==> config.mk <==
export PLATFORM = ihp-sg13g2
export DESIGN_NAME = stage_fetch_flat
export DESIGN_NICKNAME = d
export VERILOG_FILES = /design/src/rtl/stage_fetch_if.sv /design/src/rtl/stage_fetch.sv /design/src/flat_wrapper.sv
export SDC_FILE = /design/constraint.sdc
export NUM_CORES = 1
export LEC_CHECK = 0
export BUFFER_PORTS_ARGS = -buffer_cell sg13g2_buf_2
export CAP_MARGIN = 25
export CORE_MARGIN = 20
export CORE_UTILIZATION = 52
export DETAILED_ROUTE_END_ITERATION = 8
export PLACE_DENSITY_LB_ADDON = 0.1
export SLEW_MARGIN = 10
export SYNTH_ARGS = -nofsm -noshare
export SYNTH_HDL_FRONTEND = slang
export SYNTH_SLANG_ARGS = --single-unit
==> constraint.sdc <==
create_clock -name clk -period 1.6 [get_ports clk]
set_input_delay 0.16 -clock clk [delete_from_list [all_inputs] [get_ports clk]]
set_output_delay 0.16 -clock clk [all_outputs]
set_load 0.05 [all_outputs]
==> src/rtl/stage_fetch_if.sv <==
// stage_fetch_if: groups the instruction-memory port, the decode-side
// presentation/handshake and the back-end redirect of the fetch stage.
// master = fetch stage, slave = its environment (imem + decode + back end).
interface stage_fetch_if;
  // instruction memory
  logic        imem_req;
  logic [31:0] imem_addr;
  logic        imem_ready;
  logic        imem_rvalid;
  logic [31:0] imem_rdata;
  // decode side
  logic        stall;
  logic        discard;
  logic [31:0] pc;
  logic [31:0] instr;
  logic        instr_valid;
  // back-end redirect
  logic        redirect_valid;
  logic [31:0] redirect_pc;

  modport master (
    output imem_req, imem_addr, pc, instr, instr_valid,
    input  imem_ready, imem_rvalid, imem_rdata,
    input  stall, discard, redirect_valid, redirect_pc
  );

  modport slave (
    input  imem_req, imem_addr, pc, instr, instr_valid,
    output imem_ready, imem_rvalid, imem_rdata,
    output stall, discard, redirect_valid, redirect_pc
  );
endinterface

==> src/rtl/stage_fetch.sv <==
// stage_fetch: sequential instruction fetch with an in-order response FIFO.
// Issues word reads, buffers {pc, instr} pairs for decode, honours decode's
// stall/discard and restarts on back-end redirects. In-flight responses that
// belong to a killed path are dropped by counting them off against r_kill.
// Optional build macro: FETCH_BYPASS_EN -- a live response arriving while the
// FIFO is empty is presented to decode in the same cycle.
module stage_fetch #(
  parameter logic [31:0] RESET_PC = 32'h0000_0000,
  parameter int unsigned DEPTH    = 2
) (
  input  logic          clk,
  input  logic          rst,
  stage_fetch_if.master bus
);

  localparam int unsigned PW      = $clog2(DEPTH);
  localparam int unsigned CW      = $clog2(DEPTH + 1);
  localparam logic [CW:0] DEPTH_W = (CW + 1)'(DEPTH);

  typedef enum logic {RUN, WAIT} state_t;

  state_t            r_state;
  logic              r_live;
  logic [31:0]       r_fetch_pc;
  logic [31:0]       r_resp_pc;
  logic [CW-1:0]     r_out;
  logic [CW-1:0]     r_kill;
  logic [CW-1:0]     r_count;
  logic [PW-1:0]     r_rd_ptr;
  logic [PW-1:0]     r_wr_ptr;
  logic [31:0]       r_fifo_pc    [DEPTH];
  logic [31:0]       r_fifo_instr [DEPTH];

  logic              w_flush;
  logic [CW:0]       w_sum;
  logic              w_req;
  logic              w_acc;
  logic              w_rsp_live;
  logic              w_empty;
  logic              w_pop;
  logic              w_push;
  logic              w_byp_take;
  logic [CW-1:0]     w_out_next;
  logic [31:0]       w_redir_pc;
  logic [31:0]       w_head_pc;
  logic [31:0]       w_head_instr;

  assign w_flush    = bus.discard | bus.redirect_valid;
  assign w_sum      = {1'b0, r_out} + {1'b0, r_count};
  // r_live keeps the request low while in reset and for the first edge after it
  assign w_req      = r_live & (r_state == RUN) & (w_sum < DEPTH_W) & ~w_flush;
  assign w_acc      = w_req & bus.imem_ready;
  assign w_rsp_live = bus.imem_rvalid & (r_kill == '0) & ~w_flush;
  assign w_empty    = (r_count == '0);
  assign w_pop      = ~w_empty & ~bus.stall;
  assign w_push     = w_rsp_live & ~w_byp_take;
  assign w_out_next = r_out + CW'(w_acc) - CW'(bus.imem_rvalid);
  assign w_redir_pc = bus.redirect_pc & 32'hFFFF_FFFC;
  assign w_head_pc    = r_fifo_pc[r_rd_ptr];
  assign w_head_instr = r_fifo_instr[r_rd_ptr];

  assign bus.imem_req  = w_req;
  assign bus.imem_addr = r_fetch_pc;

`ifdef FETCH_BYPASS_EN
  logic w_byp;
  assign w_byp           = w_empty & w_rsp_live;
  assign w_byp_take      = w_byp & ~bus.stall;
  assign bus.instr_valid = ~w_empty | w_byp;
  assign bus.pc          = ~w_empty ? w_head_pc    : (w_byp ? r_resp_pc      : '0);
  assign bus.instr       = ~w_empty ? w_head_instr : (w_byp ? bus.imem_rdata : '0);
`else
  assign w_byp_take      = 1'b0;
  assign bus.instr_valid = ~w_empty;
  assign bus.pc          = w_empty ? '0 : w_head_pc;
  assign bus.instr       = w_empty ? '0 : w_head_instr;
`endif

  // Control: FSM, fetch/response PCs, outstanding/kill counters, FIFO pointers
  always_ff @(posedge clk or posedge rst) begin
    if (rst) begin
      r_state    <= RUN;
      r_live     <= 1'b0;
      r_fetch_pc <= RESET_PC;
      r_resp_pc  <= RESET_PC;
      r_out      <= '0;
      r_kill     <= '0;
      r_count    <= '0;
      r_rd_ptr   <= '0;
      r_wr_ptr   <= '0;
    end else begin
      r_live <= 1'b1;
      r_out  <= w_out_next;
      if (bus.redirect_valid) begin
        r_state    <= RUN;
        r_fetch_pc <= w_redir_pc;
        r_resp_pc  <= w_redir_pc;
        r_kill     <= w_out_next;
        r_count    <= '0;
        r_wr_ptr   <= r_rd_ptr;
      end else if (bus.discard) begin
        r_state <= WAIT;
        r_kill  <= w_out_next;
        // The head (the jump itself) still obeys stall; everything behind it goes.
        if (w_pop) begin
          r_rd_ptr <= r_rd_ptr + PW'(1);
          r_wr_ptr <= r_rd_ptr + PW'(1);
          r_count  <= '0;
        end else if (!w_empty) begin
          r_wr_ptr <= r_rd_ptr + PW'(1);
          r_count  <= CW'(1);
        end
      end else begin
        if (w_acc)
          r_fetch_pc <= r_fetch_pc + 32'd4;
        if (bus.imem_rvalid && (r_kill != '0))
          r_kill <= r_kill - CW'(1);
        if (w_rsp_live)
          r_resp_pc <= r_resp_pc + 32'd4;
        if (w_push)
          r_wr_ptr <= r_wr_ptr + PW'(1);
        if (w_pop)
          r_rd_ptr <= r_rd_ptr + PW'(1);
        r_count <= r_count + CW'(w_push) - CW'(w_pop);
      end
    end
  end

  // FIFO storage: write the returned word with the PC it belongs to
  always_ff @(posedge clk) begin
    if (w_push) begin
      r_fifo_pc[r_wr_ptr]    <= r_resp_pc;
      r_fifo_instr[r_wr_ptr] <= bus.imem_rdata;
    end
  end

endmodule
==> src/flat_wrapper.sv <==
// flat-port wrapper written by rule: the top's interface ports become plain ports
module stage_fetch_flat 
#(
  parameter logic [31:0] RESET_PC = 32'h0000_0000,
  parameter int unsigned DEPTH    = 2
)
  (clk, rst, bus_imem_req, bus_imem_addr, bus_pc, bus_instr, bus_instr_valid, bus_imem_ready, bus_imem_rvalid, bus_imem_rdata, bus_stall, bus_discard, bus_redirect_valid, bus_redirect_pc);
  stage_fetch_if bus_i ();
  input  logic clk;
  input  logic rst;
  output wire logic [$bits(bus_i.imem_req)-1:0] bus_imem_req;
  output wire logic [$bits(bus_i.imem_addr)-1:0] bus_imem_addr;
  output wire logic [$bits(bus_i.pc)-1:0] bus_pc;
  output wire logic [$bits(bus_i.instr)-1:0] bus_instr;
  output wire logic [$bits(bus_i.instr_valid)-1:0] bus_instr_valid;
  input wire logic [$bits(bus_i.imem_ready)-1:0] bus_imem_ready;
  input wire logic [$bits(bus_i.imem_rvalid)-1:0] bus_imem_rvalid;
  input wire logic [$bits(bus_i.imem_rdata)-1:0] bus_imem_rdata;
  input wire logic [$bits(bus_i.stall)-1:0] bus_stall;
  input wire logic [$bits(bus_i.discard)-1:0] bus_discard;
  input wire logic [$bits(bus_i.redirect_valid)-1:0] bus_redirect_valid;
  input wire logic [$bits(bus_i.redirect_pc)-1:0] bus_redirect_pc;
  assign bus_imem_req = bus_i.imem_req;
  assign bus_imem_addr = bus_i.imem_addr;
  assign bus_pc = bus_i.pc;
  assign bus_instr = bus_i.instr;
  assign bus_instr_valid = bus_i.instr_valid;
  assign bus_i.imem_ready = bus_imem_ready;
  assign bus_i.imem_rvalid = bus_imem_rvalid;
  assign bus_i.imem_rdata = bus_imem_rdata;
  assign bus_i.stall = bus_stall;
  assign bus_i.discard = bus_discard;
  assign bus_i.redirect_valid = bus_redirect_valid;
  assign bus_i.redirect_pc = bus_redirect_pc;
  stage_fetch #(.RESET_PC(RESET_PC), .DEPTH(DEPTH)) u_core (.clk(clk), .rst(rst), .bus(bus_i));
endmodule
==> results.toml, run 1 <==
[timing]
drv_fanout = 1
finalSetupViolCount = 0
finalSetupTns_ns = 0
period_minus_slack_ns = 1.49
slew_headroom_pct = 86.6
timing.fmax_mhz = 670
rsz0062_at_grt = "no"
fin_hold_ws_ns = 0.0182
hold_violations = 0
post-route-period-util_pct = 93.3
drv_slew = 0
fin_ws_ns = 0.107
worst_pin_slew_ns = 0.337
clock_skew_ns = 0.00670

[synthesis]
yosysTopAreaCell = "dfrbpq_1"
synth_compound_area_share_pct = 7.05
synth.avg_cell_area_sq_um = 18.5
synth-seq-area-share_pct = 51.9
synth_top_area_share_pct = 51.9
syn-cell-area_sq_um = 18300
synthFlopType = "dfrbpq_1"
synth-simple-area-share_pct = 17.9
yosys-top-cells-count = "194 x dfrbpq_1, 144 x mux2_1, 106 x nand2_1"
synthXorXnorAreaFrac_pct = 3.01
synth.distinct_cells = 38
syn_inst = 990
ys.warnings.count = 1
muxShareOfSynthArea_pct = 14.3
synth_seq_cells = 194
synth_comb_area_leader = "simple AND/OR/NAND/NOR gates"
yosysMostFrequentCell = "dfrbpq_1"
synthTopCellsByArea = "dfrbpq_1 52%, mux2_1 14%, nand2_1 4.2%"

[hold_path]
worst_hold_path.num_cells = 3
min_path_type = "in2reg"
min_to = "u_core.r_rd_ptr"
worstHoldStart = "bus_stall"

[floorplanning]
rows = 48
io-pin-count = 169
start_util_pct = 53.9
nWellTaps = 0
die-width_microns = 228
fp.dieH_microns = 228
core_area_sq_um = 34000
dieArea_sq_um = 51800

[pwr]
seq_power_share_pct = 56.1
p_comb_share_pct = 17.7
irDropWorstVdd_mv = 13.5
clkPwrFrac_pct = 26.2
p_int_mw = 13.5
switching_share_pct = 20.6
p_leak_nw = 837
switchingPower_mw = 3.49
power_per_cell_area_nw_per_um2 = 731

[global_routing]
gr-total-overflow = 0
grt_usage_pct = 9.15
grt_max_degree = 17
grt_pass1_vias = 8365
antenna_found_initial = 0
grt_pass1_wl_mm = 55.6

[drt]
drt-total-wl_mm = 36.0
drc = 0
wl_per_cell_microns = 25.6
avgViaCountPerCell = 5.65
first_iter_violations = 405
ant_nets = 0
vias = 7967
drtPass1Iterations = 4

[worst_setup_path]
crit_required_ns = 1.44
worstSetupPathType = "reg2out"
arrival_ns = 1.33
cp_max_fo = 8
reg2reg_to = "u_core.r_fifo_instr[0][23]"
reg2reg_depth = 7
regToRegSetupSlack_ns = 0.13
r2r_start = "u_core.r_kill[0]"
startpoint_type = "register"
worstSetupEndpointType = "primary output"

[status]
status = "finished with violations"
violations = "max-fanout violations"

[cells_and_area]
nets = 1480
syn2layout_area_growth_pct = 27.1
fillCellCount = 1587
final_area_sq_um = 23300
layout-drive-gt1-share_pct = 18.1
diodes = 0
utilization_pct = 68.5

[clock_tree]
root_buffer = "buf_8"
numCtsBuffers = 49
cts_tree = "built"
clock_latency_ns = 0.37
clock_path_buffers = 3
cts.sinks = 194
clkSlewWorstSetupHoldPaths_ns = 0.03
cts-htree-levels = 5

[place]
place_ws_ns = 0.0408
portBuffers = 162
dp_hpwl_mm = 27.5
place_area_sq_um = 20700
gp_congestion = 0.565

[run]
maxCapViolCount = 0
metal layers:
| metal | vias up | routed length [microns] | part of all wire [%] | GRT usage, % |
|---|---|---|---|---|
| Metal2 | 3579 | 18200 | 51 | 21.5 |
| Metal4 | 2 | 517 | 1.4 | 0.0340 |
| Metal1 | 4279 | - | - | - |
| Metal3 | 107 | 17300 | 48 | 15.6 |
| Metal5 | - | 4 | 0.011 | 0 |
layout by cell type (no fill, tap or decap), drive strengths merged, types with 11 or more instances in the layout:
master       count
xor2            16
a21oi           75
nor3            15
dlygate4sd3     59
nand4           42
mux2           144
nand2          108
dfrbpq         194
o21ai           43
nor4            14
a22oi           11
nand2b          75
buf            329
nand3           26
tiehi          125
nor2            24
inv             23
xnor2           22
cells by family (layout without fill, tap and decap cells):
family | after synthesis | count (layout)
muxes | 144 | 144
and+or+nand+nor | 357 | 357
buffers and inverters | 119 | 411
other | 2 | 129
xor gates and xnor gates | 38 | 38
AOI/OAI and AO/OA | 136 | 136
DFF | 194 | 194
layout make-up:
| class | instances | area [sq um] | area share, % |
|---|---|---|---|
| clock inverter | 2 | 10.9 | 0.0468 |
| tie | 129 | 936 | 4.02 |
| timing repair buffer | 339 | 3450 | 14.8 |
| clock buffer | 49 | 1500 | 6.47 |
| inverter | 21 | 120 | 0.515 |
| multi-input combinational | 675 | 7730 | 33.3 |
| sequential | 194 | 9510 | 40.9 |
worst max-delay path by stage:
stage	from	end	slack, ns	cells after the start
floorplan	rst	u_core.bus.imem_addr[10]	0.01	1
global placement	bus_imem_rvalid	u_core.r_resp_pc[22]	0.06	8
detailed placement	bus_imem_rvalid	u_core.r_resp_pc[22]	0.04	8
CTS	u_core.r_count[0]	bus_instr[4]	0.01	6
global route	u_core.r_count[0]	bus_pc[28]	0.002	6
finish	u_core.r_count[1]	bus_pc[28]	0.11	6
registers in the layout (all words and copies together), names as in the netlist:
name and flops:
u_core.r_out 2, u_core.r_rd_ptr 1, u_core.r_resp_pc 30, u_core.r_state 1, u_core.r_wr_ptr 1, u_core.r_fifo_instr 64
u_core.r_live 1, u_core.bus.imem_addr 30, u_core.r_count 2, u_core.r_kill 2, u_core.r_fifo_pc 60
per-stage QoR:
stage | cells | power [mW]
after detailed placement | 1298 | 12.5
final | 1409 | 17.0
after global placement | 1298 | 12.4
after floorplan | 1117 | 11.7
after global routing | 1409 | 17.7
after CTS | 1408 | 17.0
worst max-delay path: stages, from the launching register on:
cell,delay [ns]
dfrbpq_1,0.22
nor2_1,0.14
buf_8,0.12
buf_2,0.12
buf_2,0.15
a21oi_1,0.06
buf_2,0.15
power by group through the flow:
| stage | registers (mW) | clock network (mW) | logic [mW] |
|---|---|---|---|
| finish | 9.54 | 4.45 | 3.01 |
| CTS | 9.55 | 4.51 | 2.97 |
| global route | 9.68 | 4.71 | 3.30 |
| floorplan | 9.45 | 0 | 2.25 |
| detailed placement | 9.61 | 0 | 2.86 |
| global placement | 9.57 | 0 | 2.80 |
repair_timing:
action / 4_1_cts / 5_1_grt
hold endpoints to repair: 102 / 0
hold buffers: 59 / 0
resized for setup: 0 / 19
setup endpoints to repair: 0 / 44
setup buffers: 0 / 1
Power figures use the tool's default switching activity.
==> inputs of run 2 (changes only) <==
--- a/config.mk
+++ b/config.mk
@@ -10,6 +10,7 @@
 export CORE_MARGIN = 20
 export CORE_UTILIZATION = 52
 export DETAILED_ROUTE_END_ITERATION = 8
+export MAX_ROUTING_LAYER = Metal4
 export PLACE_DENSITY_LB_ADDON = 0.1
 export SLEW_MARGIN = 10
 export SYNTH_ARGS = -nofsm -noshare
==> run 2 against run 1 <==
Via count rose by 0.15%. Register-to-register slack barely moved. Largest cell class unchanged. Non-clock buffer count did not move. Global-route usage rose by 3.5 points. Cell area did not move. Count of clock-buffer cells in the layout did not move. Fmax fell by 0.24%. The run still ends with max-fanout violations unresolved. Final cell count did not move. Routed wire length fell by 0.11%.
==> results.toml, run 2 (synthesis gave the netlist of run 1 again) <==
[worst_setup_path]
cp_max_fo = 8
worstSetupPathType = "reg2out"
cp_slowest_cell = "dfrbpq_1"
crit_required_ns = 1.44
crit_start = "u_core.r_count[0]"
crit_buf_inv = 4
r2r_start = "u_core.r_kill[0]"
worstSetupEndpointType = "primary output"
arrival_ns = 1.34
cp_top_family = "buffers and inverters"
worst_path_most_repeated_cell = "buf_2"
startpoint_type = "register"
cpPeakStageDelay_ns = 0.22
path_cells = "nor2_1 -> buf_8 -> buf_2 -> buf_2 -> a21oi_1 -> buf_2"

[floorplanning]
rows = 48
fp.dieH_microns = 228
dieArea_sq_um = 51800
start_util_pct = 53.9
core_area_sq_um = 34000
nWellTaps = 0
die-width_microns = 228
io-pin-count = 169

[global_routing]
antenna_found_initial = 0
grt_max_degree = 17
grt_pass1_vias = 8429
metal2_usage_pct = 21.5
grt_usage_pct = 12.7
metal3_usage_pct = 15.6
top_usage_layer = "Metal2"
grt_pass1_wl_mm = 55.7
use_metal4_pct = 0.0340
gr-total-overflow = 0

[timing]
finalSetupViolCount = 0
drv_fanout = 1
fin_hold_ws_ns = 0.0170
post-route-period-util_pct = 93.5
rsz0062_at_grt = "no"
finalSetupTns_ns = 0
clock_skew_ns = 0.00659
drv_slew = 0
period_minus_slack_ns = 1.50
worst_pin_slew_ns = 0.334
timing.fmax_mhz = 668
hold_violations = 0
slew_headroom_pct = 86.7

[cells_and_area]
nets = 1480
final_area_sq_um = 23300
mostFrequentLayoutCells = "193 x dfrbpq_1, 183 x buf_2, 144 x mux2_1"
syn2layout_area_growth_pct = 27.1
layout-drive-gt1-share_pct = 18.1
final_common_cell = "dfrbpq_1"
diodes = 0
reg_top3 = "u_core.r_fifo_instr x64, u_core.r_fifo_pc x60"
regMostFlops = "u_core.r_fifo_instr"
utilization_pct = 68.5
largest_reg_flops = 64
fillCellCount = 1587

[drt]
drtPass1Iterations = 4
drc = 0
drt-total-wl_mm = 36.0
avgViaCountPerCell = 5.66
vias = 7979
ant_nets = 0
wl_per_cell_microns = 25.5
first_iter_violations = 377

[status]
violations = "max-fanout violations"
status = "finished with violations"

[run]
maxCapViolCount = 0

[place]
portBuffers = 162
dp_hpwl_mm = 27.5
place_area_sq_um = 20700
gp_congestion = 0.706

[pwr]
total_power_mw = 17.0
irDropWorstVdd_mv = 13.5
p_leak_nw = 837
power_per_cell_area_nw_per_um2 = 731

[hold_path]
min_path_type = "in2reg"
worstHoldStart = "bus_redirect_pc[22]"

[clock_tree]
root_buffer = "buf_8"
clkSlewWorstSetupHoldPaths_ns = 0.03
cts_tree = "built"
clock_latency_ns = 0.37
numCtsBuffers = 49
clock_path_buffers = 3
cts.sinks = 194
cts-htree-levels = 5
==> run 2: worst paths after layout <==
path	end	slack, ns	cells after the start
max	bus_pc[28]	0.10	6
min	u_core.bus.imem_addr[22]	0.02	3
max reg2reg	u_core.r_fifo_instr[1][20]	0.13	7
min reg2reg	u_core.r_fifo_pc[1][21]	0.29	2
max in group asynchronous	u_core.r_state	1.00	4
min in group asynchronous	u_core.bus.imem_addr[4]	0.14	2
==> run 2: power by group <==
group | total [mW] | internal (mW) | switching [mW]
clock | 4.45 | 2.97 | 1.48
sequential | 9.54 | 8.87 | 0.669
combinational | 3.01 | 1.66 | 1.35
total | 17.0 | 13.5 | 3.50
==> run 2: final cells by class <==
class,instances,area (sq um),share of cell area (%)
sequential,194,9510,40.9
multi-input combinational,675,7730,33.3
timing repair buffer,339,3450,14.8
clock buffer,49,1500,6.47
tie,129,936,4.02
inverter,21,120,0.515
clock inverter,2,10.9,0.0468
==> run 2: repair_timing <==
action                     CTS  global route
setup endpoints to repair    0            44
hold buffers                59             0
setup buffers                0             1
gates resized for setup      0            19
hold endpoints to repair   102             0
==> run 2: metal layers <==
metal,vias up,routed length [microns]
Metal5,-,0
Metal4,0,664
Metal1,4288,-
Metal3,117,17300
Metal2,3574,18000
==> run 2: worst reg2reg max path, delay by kind of cell (launching register included) <==
kind          cells  stage delay [ns]
flops             1             0.18
simple gates      3             0.53
buf+inv           3             0.48
mux               1             0.16
==> run 2: stage by stage <==
step                setup WS (ns)  std cells
floorplan                  0.0111       1117
global placement           0.0642       1298
detailed placement         0.0408       1298
CTS                        0.0114       1408
global route             0.000653       1409
finish                      0.103       1409
==> inputs of run 3 (changes only) <==
--- a/config.mk
+++ b/config.mk
@@ -7,8 +7,9 @@
 export LEC_CHECK = 0
 export BUFFER_PORTS_ARGS = -buffer_cell sg13g2_buf_2
 export CAP_MARGIN = 25
+export CORE_ASPECT_RATIO = 0.9
 export CORE_MARGIN = 20
-export CORE_UTILIZATION = 52
+export CORE_UTILIZATION = 55
 export DETAILED_ROUTE_END_ITERATION = 8
 export MAX_ROUTING_LAYER = Metal4
 export PLACE_DENSITY_LB_ADDON = 0.1
==> constraint.sdc (replaced) <==
create_clock -name clk -period 1.45 [get_ports clk]
set_input_delay 0.145 -clock clk [delete_from_list [all_inputs] [get_ports clk]]
set_output_delay 0.145 -clock clk [all_outputs]
set_load 0.05 [all_outputs]
==> run 3 against run 2 <==
The run still ends with max-fanout violations unresolved. Largest power group unchanged. Via count grew 2.2%. Sequential cell count is the same. Cell area grew 5.0%. Critical path type unchanged. Sequential power grew 11%. Count of clock-buffer cells in the layout is the same. Critical path depth is the same.
==> results.toml, run 3 (synthesis gave the netlist of run 1 again) <==
[worst_setup_path]
crit_required_ns = 1.31
worstSetupPathType = "reg2out"
regToRegSetupSlack_ns = 0.10
cp_slowest_cell = "dfrbpq_2"
startpoint_type = "register"
worstSetupEndpointType = "primary output"
cpPeakStageDelay_ns = 0.24
path_cells = "buf_8 -> buf_8 -> buf_4 -> nand2_1 -> a21oi_2 -> buf_8"
arrival_ns = 1.26
cp_max_fo = 8
worst_path_most_repeated_cell = "buf_8"

[pwr]
total_power_mw = 19.2
power_per_cell_area_nw_per_um2 = 786
irDropWorstVdd_mv = 14.0
p_leak_nw = 737

[drt]
top_layer = "Metal4"
avgViaCountPerCell = 5.66
drc = 0
drt-total-wl_mm = 37.8
wl_metal4_microns = 809
dr_wl_metal3_mm = 17.0
vias = 8154
drtPass1Iterations = 5
first_iter_violations = 355
wl_per_cell_microns = 26.2
ant_nets = 0
routedLengthmetal2_mm = 20.0

[global_routing]
grt_pass1_vias = 8487
gr-total-overflow = 0
grt_usage_pct = 13.9
antenna_found_initial = 0
grt_pass1_wl_mm = 58.3
grt_max_degree = 17

[timing]
drv_fanout = 1
fin_hold_ws_ns = 0.0274
slew_headroom_pct = 89.3
timing.fmax_mhz = 712
post-route-period-util_pct = 96.9
drv_slew = 0
fin_ws_ns = 0.0457
finalSetupTns_ns = 0
hold_violations = 0
finalSetupViolCount = 0
clock_skew_ns = 0.00455
worst_pin_slew_ns = 0.269
period_minus_slack_ns = 1.40

[clock_tree]
root_buffer = "buf_8"
clkSlewWorstSetupHoldPaths_ns = 0.03
cts_tree = "built"
cts-htree-levels = 5
clock_path_buffers = 3
cts.sinks = 194
numCtsBuffers = 49
clock_latency_ns = 0.37

[cells_and_area]
nets = 1512
finalNonFillerCells = 1441
layout-drive-gt1-share_pct = 21.4
utilization_pct = 74.8
regMostFlops = "u_core.r_fifo_instr"
fillCellCount = 1302
syn2layout_area_growth_pct = 33.4
final_common_cell = "dfrbpq_1"
multi_input_area_sq_um = 7910
mostFrequentLayoutCells = "191 x dfrbpq_1, 144 x mux2_1, 140 x buf_2"
diodes = 0
final-seq-area_sq_um = 9510
largest_reg_flops = 64
final_area_sq_um = 24400
reg_top3 = "u_core.r_fifo_instr x64, u_core.r_fifo_pc x60"

[place]
place_ws_ns = -0.0597
dp_hpwl_mm = 28.0
place_area_sq_um = 21000
portBuffers = 162
dp_cells = 1320
gp_congestion = 0.706

[floorplanning]
nWellTaps = 0
start_util_pct = 56.1
die-width_microns = 232
dieArea_sq_um = 49500
rows = 45
io-pin-count = 169
core_area_sq_um = 32700
fp.dieH_microns = 213

[status]
violations = "max-fanout violations"
status = "finished with violations"

[hold_path]
min_path_type = "in2reg"

[run]
maxCapViolCount = 0
[run 3: cell count changes in the layout (fill, tap and decap cells not counted), sizes merged]
cell         before  now
dlygate4sd3      59   62
buf             329  358
[run 3: path summary, 6_finish.rpt]
path,startpoint,end,cells after the start
max,u_core.r_rd_ptr,bus_instr[29],6
min,bus_imem_rvalid,u_core.r_kill[0],2
max reg2reg,u_core.r_out[0],u_core.bus.imem_addr[6],8
min reg2reg,u_core.r_fifo_pc[1][17],u_core.r_fifo_pc[1][17],2
max in group asynchronous,rst,u_core.r_rd_ptr,4
min in group asynchronous,rst,u_core.bus.imem_addr[11],2
[run 3: cell type report]
cell class	instances	area share, %
clock inverter	2	0.0446
sequential	194	38.9
timing repair buffer	371	18.1
multi-input combinational	675	32.4
tie	129	3.83
clock buffer	49	6.16
inverter	21	0.498
[run 3: where the power goes]
part           internal [mW]  switching, mW
Sequential              9.79          0.776
Combinational           2.07           1.69
Clock                   3.28           1.60
[run 3: metal layers]
metal	track usage, %	vias to the layer above
Metal1	-	4350
Metal2	25.1	3684
Metal3	16.1	120
Metal4	0	0
Metal5	-	-
[run 3: worst max-delay path, delay by kind of cell (launching register included)]
| family | cells | cell delay (ns) |
|---|---|---|
| simple gates | 1 | 0.10 |
| compound gates | 1 | 0.12 |
| buf+inv | 4 | 0.42 |
| flops | 1 | 0.24 |
[run 3: repair_timing]
action / 4_1_cts / 5_1_grt
pin swaps: 0 / 6
hold buffers: 62 / 0
hold endpoints to repair: 114 / 0
setup buffers: 0 / 10
setup endpoints to repair: 57 / 83
gates resized for setup: 82 / 51
